File: src/rtl/axi_serial_pkg.sv
// Shared definitions for the axi_tx / axi_rx serial link: default word width,
// transmitter FSM states and the parity helper used on both ends.
package axi_serial_pkg;

  localparam int unsigned DEFAULT_PACKET_LENGTH = 32;
  localparam int unsigned MAX_PACKET_LENGTH     = 256;

  typedef enum logic [1:0] {
    IDLE   = 2'd0,
    SHIFT  = 2'd1,
    GAP    = 2'd2,
    PARITY = 2'd3
  } tx_state_e;

  // Callers zero-extend narrower words; the extra zeros do not change the XOR.
  function automatic logic even_parity(input logic [MAX_PACKET_LENGTH-1:0] word);
    return ^word;
  endfunction

endpackage

File: src/rtl/axi_sclk_gen.sv
// Serial clock divider: sclk toggles every CLK_DIV aclk cycles, idle-low after
// reset; rise_evt/fall_evt flag the aclk cycle whose closing edge moves sclk.
module axi_sclk_gen #(
  parameter int unsigned CLK_DIV = 2
) (
  input  logic aclk,
  input  logic areset,
  output logic sclk,
  output logic rise_evt,
  output logic fall_evt
);

  localparam int unsigned   CW      = (CLK_DIV > 1) ? $clog2(CLK_DIV) : 1;
  localparam logic [CW-1:0] CNT_MAX = CW'(CLK_DIV - 1);

  logic [CW-1:0] cnt_q, cnt_d;
  logic          sclk_q, sclk_d;
  logic          wrap;

  always_comb begin
    wrap   = (cnt_q == CNT_MAX);
    cnt_d  = wrap ? '0 : cnt_q + CW'(1);
    sclk_d = wrap ? ~sclk_q : sclk_q;
  end

  always_ff @(posedge aclk or posedge areset) begin
    if (areset) begin
      cnt_q  <= '0;
      sclk_q <= 1'b0;
    end else begin
      cnt_q  <= cnt_d;
      sclk_q <= sclk_d;
    end
  end

  assign sclk     = sclk_q;
  assign rise_evt = wrap && !sclk_q;
  assign fall_evt = wrap && sclk_q;

endmodule

File: src/rtl/axi_tx.sv
// Parallel-to-serial transmitter: one-word hold register, MSB-first shifter,
// data updated on sclk falling edges. Define AXI_TX_PARITY_EN for a parity bit.
module axi_tx
  import axi_serial_pkg::*;
#(
  parameter int unsigned packet_length = DEFAULT_PACKET_LENGTH,
  parameter int unsigned CLK_DIV       = 2
) (
  input  logic                     aclk,
  input  logic                     areset,
  input  logic [packet_length-1:0] s_data,
  input  logic                     s_valid,
  output logic                     s_ready,
  output logic                     sclk,
  output logic                     sdata,
  output logic                     svalid,
  output logic                     busy
);

  localparam int unsigned   BW       = (packet_length > 1) ? $clog2(packet_length) : 1;
  localparam logic [BW-1:0] LAST_BIT = BW'(packet_length - 1);

  tx_state_e                state_q, state_d;
  logic [packet_length-1:0] hold_q, hold_d;
  logic [packet_length-1:0] shift_q, shift_d;
  logic                     hold_full_q, hold_full_d;
  logic [BW-1:0]            bit_cnt_q, bit_cnt_d;
  logic                     sdata_q, sdata_d;
  logic                     svalid_q, svalid_d;
  logic                     fall_evt;
  logic                     load;
`ifdef AXI_TX_PARITY_EN
  logic                     parity_q, parity_d;
`endif

  axi_sclk_gen #(
    .CLK_DIV (CLK_DIV)
  ) u_sclk_gen (
    .aclk     (aclk),
    .areset   (areset),
    .sclk     (sclk),
    .rise_evt (),
    .fall_evt (fall_evt)
  );

  // Accepting and loading never coincide: s_ready is low whenever hold is full.
  always_comb begin
    state_d     = state_q;
    hold_d      = hold_q;
    shift_d     = shift_q;
    hold_full_d = hold_full_q;
    bit_cnt_d   = bit_cnt_q;
    sdata_d     = sdata_q;
    svalid_d    = svalid_q;
`ifdef AXI_TX_PARITY_EN
    parity_d    = parity_q;
`endif
    load = fall_evt && hold_full_q && (state_q == IDLE || state_q == GAP);

    if (s_valid && s_ready) begin
      hold_d      = s_data;
      hold_full_d = 1'b1;
    end

    if (load) begin
      hold_full_d = 1'b0;
      shift_d     = hold_q;
      sdata_d     = hold_q[packet_length-1];
      svalid_d    = 1'b1;
      bit_cnt_d   = LAST_BIT;
      state_d     = SHIFT;
`ifdef AXI_TX_PARITY_EN
      parity_d    = even_parity(MAX_PACKET_LENGTH'(hold_q));
`endif
    end else if (fall_evt) begin
      case (state_q)
        SHIFT: begin
          if (bit_cnt_q == '0) begin
`ifdef AXI_TX_PARITY_EN
            state_d  = PARITY;
            sdata_d  = parity_q;
`else
            state_d  = GAP;
            svalid_d = 1'b0;
            sdata_d  = 1'b0;
`endif
          end else begin
            shift_d   = shift_q << 1;
            sdata_d   = shift_d[packet_length-1];
            bit_cnt_d = bit_cnt_q - BW'(1);
          end
        end
`ifdef AXI_TX_PARITY_EN
        PARITY: begin
          state_d  = GAP;
          svalid_d = 1'b0;
          sdata_d  = 1'b0;
        end
`endif
        GAP:     state_d = IDLE;
        default: state_d = state_q;
      endcase
    end
  end

  always_ff @(posedge aclk or posedge areset) begin
    if (areset) begin
      state_q     <= IDLE;
      hold_q      <= '0;
      shift_q     <= '0;
      hold_full_q <= 1'b0;
      bit_cnt_q   <= '0;
      sdata_q     <= 1'b0;
      svalid_q    <= 1'b0;
`ifdef AXI_TX_PARITY_EN
      parity_q    <= 1'b0;
`endif
    end else begin
      state_q     <= state_d;
      hold_q      <= hold_d;
      shift_q     <= shift_d;
      hold_full_q <= hold_full_d;
      bit_cnt_q   <= bit_cnt_d;
      sdata_q     <= sdata_d;
      svalid_q    <= svalid_d;
`ifdef AXI_TX_PARITY_EN
      parity_q    <= parity_d;
`endif
    end
  end

  assign s_ready = !areset && !hold_full_q;
  assign sdata   = sdata_q;
  assign svalid  = svalid_q;
  assign busy    = (state_q != IDLE) || hold_full_q;

endmodule

File: config.mk
export PLATFORM = ihp-sg13g2
export DESIGN_NAME = axi_tx
export DESIGN_NICKNAME = d
export VERILOG_FILES = /design/src/rtl/axi_serial_pkg.sv /design/src/rtl/axi_sclk_gen.sv /design/src/rtl/axi_tx.sv
export SDC_FILE = /design/constraint.sdc
export NUM_CORES = 1
export LEC_CHECK = 0
export BUFFER_PORTS_ARGS = -buffer_cell sg13g2_buf_2
export CORE_MARGIN = 24
export CORE_UTILIZATION = 49
export DETAILED_ROUTE_END_ITERATION = 10
export GPL_TIMING_DRIVEN = 0
export PLACE_DENSITY = 0.73
export SYNTH_ARGS = -nofsm -noshare
export SYNTH_HDL_FRONTEND = slang
export SYNTH_SLANG_ARGS = --single-unit
File: constraint.sdc
create_clock -name aclk -period 2.3 [get_ports aclk]
set_clock_uncertainty 0.05 [all_clocks]
set_input_delay 0.575 -clock aclk [delete_from_list [all_inputs] [get_ports aclk]]
set_output_delay 0.575 -clock aclk [all_outputs]
set_load 0.1 [all_outputs]
-- Yosys cells after proc, flatten, opt, wreduce, memory -nomap -nowiden
Index checks and enable logic that the tools add are counted.
- register bits after elaboration: 75
- input port bits: 35
- logic and storage cells: 60
- multiplexer cells: 23
- bitwise gates (word level): 1
- reductions and logical operators: 21
- equal/unequal tests: 4
- add/sub/neg operators: 2
- operator list (operator ; count):
    $mux 31 ; 4
    $mux 5 ; 4
    $mux 1 ; 11
    $reduce_bool 2->1 ; 5
    $reduce_and 3->1 ; 3
    $mux 2 ; 3
    $logic_and 1x1->1 ; 5
    $logic_not 5->1 ; 1
    $sub 5x1->5 const B ; 1
    $pmux 2 s2 ; 1
    $ne 3x3->1 const B ; 1
    $reduce_bool 3->1 ; 1
    $eq 2x1->1 const B ; 1
    $eq 2x2->1 const B ; 1
    $logic_not 1->1 ; 2
    $logic_not 2->1 ; 1
    $logic_or 1x1->1 ; 2
    $ne 2x2->1 const B ; 1
    $reduce_and 2->1 ; 1
    $add 1x1->1 const B ; 1
    $not 1->1 ; 1

-- Longest topological paths before layout
Gate-level depths: netlist of the first run.
- depth after elaboration: 5
- gate-level depth with buffers: 6

-- Cells and area by module
Synthesis of the first run repeated with hierarchy kept, for this count alone.
- cell total of the unflattened synthesis: 295
- area, all modules: 5868.4 µm²
- by module, submodules not included (module ; area each (µm²) ; times used ; sequential area each (µm²) ; cells an instance):
    axi_tx ; 5726.9 ; 1 ; 3576.2 ; 288
    axi_sclk_gen ; 141.5 ; 1 ; 98.0 ; 7

-- Worst setup path after synthesis of the first run
Ideal clock, no wire load.
- path type: input port to flip-flop
- start: input areset
- end: register hold_q[0]
- stages: 4
- setup time: 118 ps
- path buffers: 1
- arrival: 1909 ps
- path slack: 223 ps
- cells stage by stage: nor2_1 > nand2_1 > buf_2 > mux2_1
- word-level cells in the longest chain between the ends: 3
- RTL lines (what ; RTL line ; source):
    start, declared ; axi_tx.sv:10 ; input logic areset,
    $logic_not 1->1 (no source line) ; n/a ;
    $logic_and 1x1->1 ; axi_tx.sv:132 ; assign s_ready = !areset && !hold_full_q;
    $logic_and 1x1->1 ; axi_tx.sv:60 ; if (s_valid && s_ready) begin
    end signal, assigned ; axi_tx.sv:120 ; hold_q <= hold_d;
    end, declared ; axi_tx.sv:24 ; logic [packet_length-1:0] hold_q, hold_d;
Every way passes these cells.
A chain may end at the register's enable or synchronous reset.

-- Final worst setup path of the first run
- start: input areset
- end: output s_ready
- word-level cells in the longest chain between the ends: 2
- RTL lines (what ; RTL line ; source):
    $logic_not 1->1 (no source line) ; n/a ;
    $logic_and 1x1->1 ; axi_tx.sv:132 ;
    end, declared ; axi_tx.sv:13 ; output logic s_ready,
Every way passes these cells.

==> reports/results.txt, run 1 <==
Congestion Overflow GR -> 0
critical path startpoint category -> input port
die width -> 163 µm
routed len/inst -> 25.6 µm
Worst-Margin Slew -> 0.312 ns
gr usage total -> 6.25%
Cell variety after synth -> 27
CP peak stage delay -> 0.24 ns
crit path max fanout -> 2
global-route wire length before repair -> 18700 µm
drt pass-1 iters -> 4
Max-cap violations -> 0
CTS buffer count -> 17
peak supply drop -> 5.27 mV
Initial DRC Count -> 162
# resized after CTS -> 0
initial antenna violation count -> 0
multi-input logic area -> 2140 µm²
CTS H-Tree Depth -> 4
Reg area -> 3670 µm²
CTS tree -> done
reg2reg end -> svalid$_DFFE_PP0P_
crit-path most repeated cell -> buf_2
Sw Share -> 15.9%
Metal3 WL -> 4980 µm
final antenna-violating net count -> 0
Top-Level Pins -> 40
setup ws final -> 0.712 ns
Comb pwr share -> 8.0%
Vias -> 2829
DP Wirelength -> 8970 µm
top post-synthesis cells by area -> dfrbpq_1, mux2_1, inv_1
Slew Viols, Final -> 0
Yosys top cell area share -> 57.1%
fmax -> 630 MHz
WL Metal4 -> 493 µm
hold_buf cts -> 0
final hold viol count -> 0
Seq/Total Area, Yosys -> 57.1%
CP Capture Type -> output port
Pleak -> 361 nW
violated checks -> fanout limit
top post-synthesis cells by count -> dfrbpq_1, inv_1, o21ai_1, mux2_1
count leader, synth -> dfrbpq_1
slowest stage cell, crit path -> buf_2
Initial Util -> 51.4%
WHS Endpoint -> u_sclk_gen.cnt_q$_DFF_PP0_
Die Y -> 163 µm
Yosys warning count -> 1
WL Metal2 -> 6170 µm
root buf cell -> buf_4
DIE AREA -> 26500 µm²
Post-CTS Setup Inserts -> 0
internal power -> 2.78 mW
setup slack at placement -> 0.584 ns
Switch Pwr -> 525 µW
row count -> 29
Synth Cell Area -> 6440 µm²
clock power share -> 26.2%
hold path cells -> 1
syn nets -> 392
Final Setup Violations -> 0
worst-skew pair later-pin latency -> 0.33 ns
critical path class -> input port to output port
ratio of cells with drive above 1 in the final layout -> 16.3%
worst-path cell chain -> buf_2 -> nor2_1 -> buf_2
NumNets Final -> 487
max-fanout violation count -> 1
setup_tns -> 0 ns
RSZ-0062 raised after global routing -> no
Relative slew margins -> 87.6%
DRT Wirelength -> 11700 µm
Worst EP arrival -> 0.96 ns
clock-pin slew on the worst setup and hold paths -> 0.03 ns
synthesized flop and latch total -> 75
largest net degree at the start of global routing -> 17
run status -> complete, but fails checks
Critical R2R Launch -> bit_cnt_q[0]$_DFFE_PP0P_
number of buffers added on ports -> 39
post-synthesis area per instance -> 18.0 µm²
total power -> 3.30 mW
DRC viols -> 0
vias in the first global route -> 2918
RePlAce Congestion -> 0.482
DR top layer -> Metal5
CTS sink count -> 75
Sequential Power Share -> 65.8%
post-synth top area cell -> dfrbpq_1
Worst R2R Path Depth -> 6
Hold Path Class -> register to register
gate count of the mapped netlist -> 357
Synth-to-Final Area Change -> 16.2%
Synth Flop Type -> dfrbpq_1
# diodes -> 0
vias per cell -> 6.22
# fillers -> 654
tapcell count -> 0
Min-Delay Startpoint -> u_sclk_gen.cnt_q$_DFF_PP0_
fin crit share -> 69.0%
Clock Path Buffers -> 2
PD cells -> 442 nW/µm²
CORE AREA -> 12500 µm²
worst reg-to-reg setup slack -> 0.87 ns
CP Data Required Time -> 1.67 ns
Final min period -> 1.59 ns
==> routing by layer <==
metal	vias to the layer above	GRT usage (%)
Metal1	1472	-
Metal5	-	0
Metal3	71	9.52
Metal4	2	0.0344
Metal2	1284	16.2
==> power groups by stage <==
stage	Sequential, mW	Combinational (mW)	Clock (mW)
2_1_floorplan	2.17	0.202	0
3_3_place_gp	2.20	0.253	0
3_5_place_dp	2.19	0.265	0
4_1_cts	2.18	0.269	0.885
5_1_grt	2.20	0.296	0.941
6_report	2.17	0.265	0.867
==> layout by cell type, fill, tap and decap left out <==
cell type	n
buf_1	50
nand3_1	2
nor2_1	3
buf_2	48
nor3_1	30
inv_1	69
or2_1	2
nand2_2	2
or4_1	1
buf_8	19
buf_4	3
nor4_1	1
mux2_1	33
nand2_1	6
and2_1	2
a22oi_1	28
dfrbpq_1	75
nor3_2	2
o21ai_1	35
and3_1	1
a21oi_1	30
a21o_1	2
nor2b_1	1
a221oi_1	3
nand2b_1	1
xor2_1	1
or3_1	5
==> worst max-delay path by stage <==
stage / start / to / slack, ns / cells after the start
floorplan: areset / bit_cnt_q[0]$_DFFE_PP0P_ / 0.16 / 1
global placement: areset / hold_q[7]$_DFFE_PP0P_ / -0.38 / 2
detailed placement: areset / hold_q[14]$_DFFE_PP0P_ / 0.58 / 6
CTS: areset / s_ready / 0.72 / 3
global route: hold_full_q$_DFFE_PP0P_ / busy / 0.68 / 2
finish: areset / s_ready / 0.71 / 3
==> stage by stage <==
stage	std cells	instance area, µm²	hold slack [ns]	util, %
5_1_grt	455	7480	0.251	59.8
2_1_floorplan	357	6440	0.208	-
6_report	455	7480	0.231	59.8
3_5_place_dp	433	7060	0.224	56.4
4_1_cts	455	7480	0.234	59.8
3_3_place_gp	396	6790	0.217	54.3
==> cells by family (layout without fill, tap and decap cells) <==
group | Yosys count | after routing | share of synthesized area (%)
AO/OA/AOI/OAI | 98 | 98 | 14.9
buffers and inverters | 91 | 189 | 9.69
flip-flops | 75 | 75 | 57.1
AND/OR/NAND/NOR | 59 | 59 | 8.79
multiplexers | 33 | 33 | 9.30
XOR/XNOR | 1 | 1 | 0.225
==> worst max-delay path: cells and delay by family <==
kind,cells,cell delay (ns)
buf+inv,2,0.30
simple gates,1,0.08
==> state kept, by name, indices dropped and copies added, names as in the netlist <==
name	count
bit_cnt_q	5
sdata	1
hold_full_q	1
u_sclk_gen.sclk	1
state_q	2
hold_q	32
shift_q	31
u_sclk_gen.cnt_q	1
svalid	1
==> final cells by class <==
type,instances,share of cell area [%]
timing repair buffer,76,8.32
sequential,75,49.1
clock buffer,17,5.24
clock inverter,5,0.364
inverter,64,4.66
buffer,27,3.69
multi-input combinational,191,28.6
(Power assumes the default switching activity.)
==> inputs of run 2 (changes only) <==
- PLACE_DENSITY: 0.73 -> 0.76
- clock period: 2.3 -> 1.3 ns (I/O delays scaled with it)
==> run 2 against run 1 <==
Effect of this change: the flow still finishes with violations (fanout limit); routed wire length increased by 6.6%; sequential cell count unchanged; non-clock buffer count increased by 11; combinational power increased by 79%; global-route usage increased by 0.39 points; hold slack got worse by 0.10 ns; critical path type is now register to output port.
==> reports/results.txt, run 2 (synthesized netlist as in run 1, its figures left out) <==
run status -> complete, but fails checks
violated checks -> fanout limit
final hold viol count -> 0 (unchanged)
critical path class -> register to output port
internal power -> 5.01 mW (+80%)
clock-pin slew on the worst setup and hold paths -> 0.03 ns (about the same)
Vias -> 2988 (+5.6%)
CTS buffer count -> 17 (unchanged)
Reg area -> 3680 µm² (+0.20%)
DR top layer -> Metal5
Die Y -> 163 µm (unchanged)
crit path capture -> s_ready
Switch Pwr -> 987 µW (+88%)
initial antenna violation count -> 0 (unchanged)
multi-input logic area -> 2150 µm² (+0.42%)
max-fanout violation count -> 1 (unchanged)
Final min period -> 1.24 ns
setup slack at placement -> -0.176 ns (-0.761 ns)
Critical R2R Launch -> u_sclk_gen.sclk$_DFFE_PP0P_
CTS sink count -> 75 (unchanged)
Hold Path Class -> input port to register
WL Metal2 -> 6670 µm (+8.0%)
reg2reg end -> bit_cnt_q[3]$_DFFE_PP0P_
largest net degree at the start of global routing -> 17 (unchanged)
vias per cell -> 6.28 (+0.96%)
critical path startpoint category -> register
DIE AREA -> 26500 µm² (unchanged)
worst reg-to-reg setup slack -> 0.07 ns (-0.80 ns)
# diodes -> 0 (unchanged)
clock power share -> 27.8% (+1.6 points)
commonest non-fill, non-tap cell in the layout -> dfrbpq_1
DP Wirelength -> 9110 µm (+1.6%)
root buf cell -> buf_4
NumNets Final -> 498 (+2.3%)
PD cells -> 772 nW/µm² (+75%)
Worst R2R Path Depth -> 6 (unchanged)
peak supply drop -> 7.58 mV (+44%)
Min-Delay Startpoint -> s_data[20]
Metal3 WL -> 5130 µm (+3.1%)
Post-Route Utilization -> 62.0% (+2.2 points)
Max-cap violations -> 0 (unchanged)
worst-skew pair later-pin latency -> 0.34 ns (about the same)
tapcell count -> 0 (unchanged)
Reg with most FFs -> hold_q
CORE AREA -> 12500 µm² (unchanged)
Initial Util -> 51.4% (unchanged)
Final Setup Violations -> 0 (unchanged)
Worst-Margin Slew -> 0.273 ns (-0.0387 ns)
vias in the first global route -> 3025 (+3.7%)
total power -> 5.99 mW (+81%)
CTS tree -> done
# fillers -> 610 (-6.7%)
CP Data Required Time -> 0.93 ns (-0.74 ns)
Worst EP arrival -> 0.86 ns (-0.10 ns)
max reg flops -> 32 (unchanged)
CTS H-Tree Depth -> 4 (unchanged)
gr usage total -> 6.64% (+0.39 points)
Initial DRC Count -> 260 (+60%)
Comb pwr share -> 7.9% (about the same)
Slew Viols, Final -> 0 (unchanged)
Sequential Power Share -> 64.3% (-1.5 points)
Relative slew margins -> 89.1% (+1.5 points)
die width -> 163 µm (unchanged)
DRT Wirelength -> 12400 µm (+6.6%)
crit path launch -> hold_full_q$_DFFE_PP0P_
final antenna-violating net count -> 0 (unchanged)
global-route wire length before repair -> 19700 µm (+5.4%)
setup ws final -> 0.0644 ns (-0.648 ns)
fin crit share -> 95.0%
Pleak -> 353 nW (-2.2%)
Largest regs -> hold_q (32), shift_q (31), bit_cnt_q (5)
WL Metal4 -> 616 µm (+25%)
Synth-to-Final Area Change -> 20.5%
drt pass-1 iters -> 4 (unchanged)
DRC viols -> 0 (unchanged)
Top-Level Pins -> 40 (unchanged)
fmax -> 809 MHz
Congestion Overflow GR -> 0 (unchanged)
row count -> 29 (unchanged)
RePlAce Congestion -> 0.479 (-0.56%)
number of buffers added on ports -> 39 (unchanged)
ratio of cells with drive above 1 in the final layout -> 22.1% (+5.8 points)
setup_tns -> 0 ns (unchanged)
Clock Path Buffers -> 2 (unchanged)
Sw Share -> 16.5% (+0.57 points)
CP Capture Type -> output port
commonest cells after routing, fill and taps aside -> dfrbpq_1, inv_1, buf_2
crit path max fanout -> 6 (+4)
routed len/inst -> 26.1 µm (+1.9%)
==> run 2: changes by cell type in the layout (fill, tap and decap cells not counted), sizes merged <==
cell,before,now
buf,120,141
==> run 2: worst max-delay path, stage by stage, from the launching register on <==
cell      delay, ns
dfrbpq_2       0.22
nor2_2         0.07
buf_2          0.23
==> run 2: metrics by stage <==
stage          area [µm²]  cells  hold slack, ns
2_1_floorplan        6470    357           0.208
3_3_place_gp         6820    396           0.217
3_5_place_dp         7090    433           0.224
4_1_cts              7650    471           0.111
5_1_grt              7760    476          0.0879
6_report             7760    476           0.129
==> run 2: worst min-delay path by stage <==
stage | end | depth (start not counted) | slack [ns]
after floorplan | u_sclk_gen.cnt_q$_DFF_PP0_ | 1 | 0.21
final | hold_q[20]$_DFFE_PP0P_ | 2 | 0.13
after global routing | hold_q[19]$_DFFE_PP0P_ | 2 | 0.09
after detailed placement | u_sclk_gen.cnt_q$_DFF_PP0_ | 1 | 0.22
after global placement | u_sclk_gen.cnt_q$_DFF_PP0_ | 1 | 0.22
after CTS | hold_q[20]$_DFFE_PP0P_ | 2 | 0.11
==> run 2: cell type report <==
cell class	count	area share (%)
plain buffers	26	3.72
clock buffers	27	5.98
clock inverters	5	0.351
inverters	64	4.51
multi-input cells	191	27.7
flip-flops and latches	75	47.4
repair buffers	88	10.3
==> run 2: power groups by stage <==
stage                     logic, mW  registers, mW  clock network, mW
final                         0.474           3.85               1.67
after global routing          0.534           3.90               1.79
after CTS                     0.478           3.86               1.69
after detailed placement      0.469           3.89                  0
after global placement        0.448           3.88                  0
after floorplan               0.360           3.83                  0
==> run 2: what timing repair did <==
| action | in CTS | in global routing |
|---|---|---|
| resized for setup | 11 | 24 |
| hold buffers | 0 | 0 |
| setup buffers | 6 | 6 |
| pin swaps | 2 | 4 |
| setup endpoints to repair | 31 | 36 |
==> run 2: metal layers <==
metal   global-route usage (%)  vias up
Metal1                       -     1501
Metal2                    18.2     1365
Metal3                    9.39      119
Metal4                       0        3
Metal5                       0        -
==> inputs of run 3 (changes only) <==
==> constraint.sdc (replaced) <==
create_clock -name aclk -period 1.3 [get_ports aclk]
set_clock_uncertainty 0.05 [all_clocks]
set_input_delay 0.26 -clock aclk [delete_from_list [all_inputs] [get_ports aclk]]
set_output_delay 0.26 -clock aclk [all_outputs]
set_load 0.05 [all_outputs]
==> run 3 against run 2 <==
Effect of this change: the flow still finishes with violations (fanout limit); worst setup slack better by 0.0074 ns; design area is 0.98% lower; clock power is 8% lower; first-iteration DRC count is 15% lower; register-to-register slack hardly changed; sequential power hardly changed; utilization is 0.61 points lower; maximum frequency is 0.60% higher; sequential cell count stayed put; global-route usage is 0.15 points lower.
==> reports/results.txt, run 3 (synthesized netlist as in run 1, its figures left out) <==
final hold viol count -> 0 (unchanged)
internal power -> 4.92 mW (-1.8%)
total power -> 5.86 mW (-2.3%)
die width -> 163 µm (unchanged)
CTS sink count -> 75 (unchanged)
CORE AREA -> 12500 µm² (unchanged)
CTS buffer count -> 17 (unchanged)
commonest cells after routing, fill and taps aside -> dfrbpq_1, inv_1, buf_2
gr usage total -> 6.49% (-0.15 points)
DIE AREA -> 26500 µm² (unchanged)
Worst EP arrival -> 1.39 ns (+0.53 ns)
crit path max fanout -> 8 (+2)
Sequential Power Share -> 65.7% (+1.4 points)
# diodes -> 0 (unchanged)
ratio of cells with drive above 1 in the final layout -> 21.9% (-0.17 points)
Slew Viols, Final -> 0 (unchanged)
setup_tns -> 0 ns (unchanged)
Congestion Overflow GR -> 0 (unchanged)
WL Metal2 -> 6470 µm (-2.9%)
root buf cell -> buf_4
hold_buf cts -> 0 (unchanged)
largest net degree at the start of global routing -> 17 (unchanged)
CTS H-Tree Depth -> 4 (unchanged)
PD cells -> 762 nW/µm² (-1.3%)
critical path startpoint category -> register
Vias -> 2905 (-2.8%)
global-route wire length before repair -> 19200 µm (-2.7%)
DR top layer -> Metal4
Pleak -> 354 nW (+0.46%)
worst-skew pair later-pin latency -> 0.34 ns (about the same)
commonest non-fill, non-tap cell in the layout -> dfrbpq_1
initial antenna violation count -> 0 (unchanged)
max-fanout violation count -> 1 (unchanged)
Reg with most FFs -> hold_q
DRC viols -> 0 (unchanged)
non-filler cells, final -> 466 (-2.1%)
run status -> complete, but fails checks
Relative slew margins -> 89.3% (+0.18 points)
routed len/inst -> 25.8 µm (-1.1%)
Die Y -> 163 µm (unchanged)
Clock Path Buffers -> 2 (unchanged)
Largest regs -> hold_q (32), shift_q (31), bit_cnt_q (5)
CP Data Required Time -> 1.46 ns (+0.53 ns)
Top-Level Pins -> 40 (unchanged)
DP Wirelength -> 8940 µm (-1.9%)
Worst-Margin Slew -> 0.269 ns (-0.00444 ns)
critical path class -> register to register
Max-cap violations -> 0 (unchanged)
Initial Util -> 51.4% (unchanged)
clock-pin slew on the worst setup and hold paths -> 0.03 ns (about the same)
setup slack at placement -> -0.176 ns (+0.000666 ns)
CTS tree -> done
Synth-to-Final Area Change -> 19.4%
Final min period -> 1.23 ns (-0.00736 ns)
# fillers -> 625 (+2.5%)
RePlAce Congestion -> 0.479 (about the same)
fmax -> 814 MHz (+0.60%)
NumNets Final -> 498 (unchanged)
CP Capture Type -> register
Switch Pwr -> 936 µW (-5.1%)
final antenna-violating net count -> 0 (unchanged)
WL Metal4 -> 648 µm (+5.2%)
Final Setup Violations -> 0 (unchanged)
Metal3 WL -> 4910 µm (-4.3%)
Hold Path Class -> input port to register
clock power share -> 26.4% (-1.4 points)
vias per cell -> 6.23 (-0.69%)
Sw Share -> 16.0% (-0.47 points)
number of buffers added on ports -> 39 (unchanged)
tapcell count -> 0 (unchanged)
DRT Wirelength -> 12000 µm (-3.2%)
violated checks -> fanout limit
peak supply drop -> 9.40 mV (+24%)
Comb pwr share -> 7.9% (about the same)
drt pass-1 iters -> 4 (unchanged)
setup ws final -> 0.0718 ns (+0.00736 ns)
fin crit share -> 94.5% (-0.57 points)
max reg flops -> 32 (unchanged)
Initial DRC Count -> 222 (-15%)
vias in the first global route -> 3005 (-0.66%)
placed cells -> 434 (+0.23%)
row count -> 29 (unchanged)
run 3: through the flow:
| stage | hold slack [ns] | utilization, % | cell area [µm²] |
|---|---|---|---|
| after CTS | 0.0431 | 60.3 | 7550 |
| after global routing | 0.0234 | 61.4 | 7690 |
| after global placement | 0.217 | 54.3 | 6800 |
| after floorplan | 0.208 | - | 6450 |
| after detailed placement | 0.226 | 56.5 | 7080 |
| final | 0.0610 | 61.4 | 7690 |
run 3: power groups by stage:
stage          clock network, mW  logic, mW  registers (mW)
5_1_grt                     1.66      0.530            3.89
3_3_place_gp                   0      0.435            3.88
3_5_place_dp                   0      0.462            3.89
6_report                    1.54      0.465            3.85
4_1_cts                     1.57      0.469            3.86
2_1_floorplan                  0      0.353            3.83
run 3: worst paths after layout:
check                                      startpoint                          to  slack (ns)  cells after the start
max                        u_sclk_gen.cnt_q$_DFF_PP0_    bit_cnt_q[1]$_DFFE_PP0P_        0.07                      8
min                                        s_data[28]      hold_q[28]$_DFFE_PP0P_        0.06                      2
max reg2reg                u_sclk_gen.cnt_q$_DFF_PP0_    bit_cnt_q[1]$_DFFE_PP0P_        0.07                      8
min reg2reg                u_sclk_gen.cnt_q$_DFF_PP0_  u_sclk_gen.cnt_q$_DFF_PP0_        0.23                      1
max in group asynchronous                      areset      hold_q[28]$_DFFE_PP0P_        0.38                      5
min in group asynchronous                      areset     shift_q[17]$_DFFE_PP0P_        0.22                      3
run 3: worst max-delay path, cell delays in order (launching register included):
cell and delay, ns:
dfrbpq_1 0.21, nand2_2 0.10, buf_1 0.11, or2_1 0.11, buf_4 0.10, buf_2 0.09
buf_2 0.12, o21ai_1 0.10, nand3_1 0.10
run 3: cell type report:
| type | instances | area, µm² | area share, % |
|---|---|---|---|
| Multi-Input combinational cell | 191 | 2160 | 28.2 |
| Timing Repair Buffer | 87 | 793 | 10.3 |
| Inverter | 64 | 350 | 4.56 |
| Clock buffer | 17 | 392 | 5.10 |
| Clock inverter | 5 | 27.2 | 0.354 |
| Sequential cell | 75 | 3680 | 47.9 |
| Buffer | 27 | 281 | 3.66 |
run 3: metal layers:
metal	GRT usage [%]	up-vias
Metal3	9.68	115
Metal2	17.0	1301
Metal5	0	-
Metal4	0.155	0
Metal1	-	1489
run 3: what timing repair did:
action | 4_1_cts | 5_1_grt
setup endpoints to repair | 28 | 37
pin swaps | 2 | 2
setup buffers | 5 | 5
gates resized for setup | 9 | 27
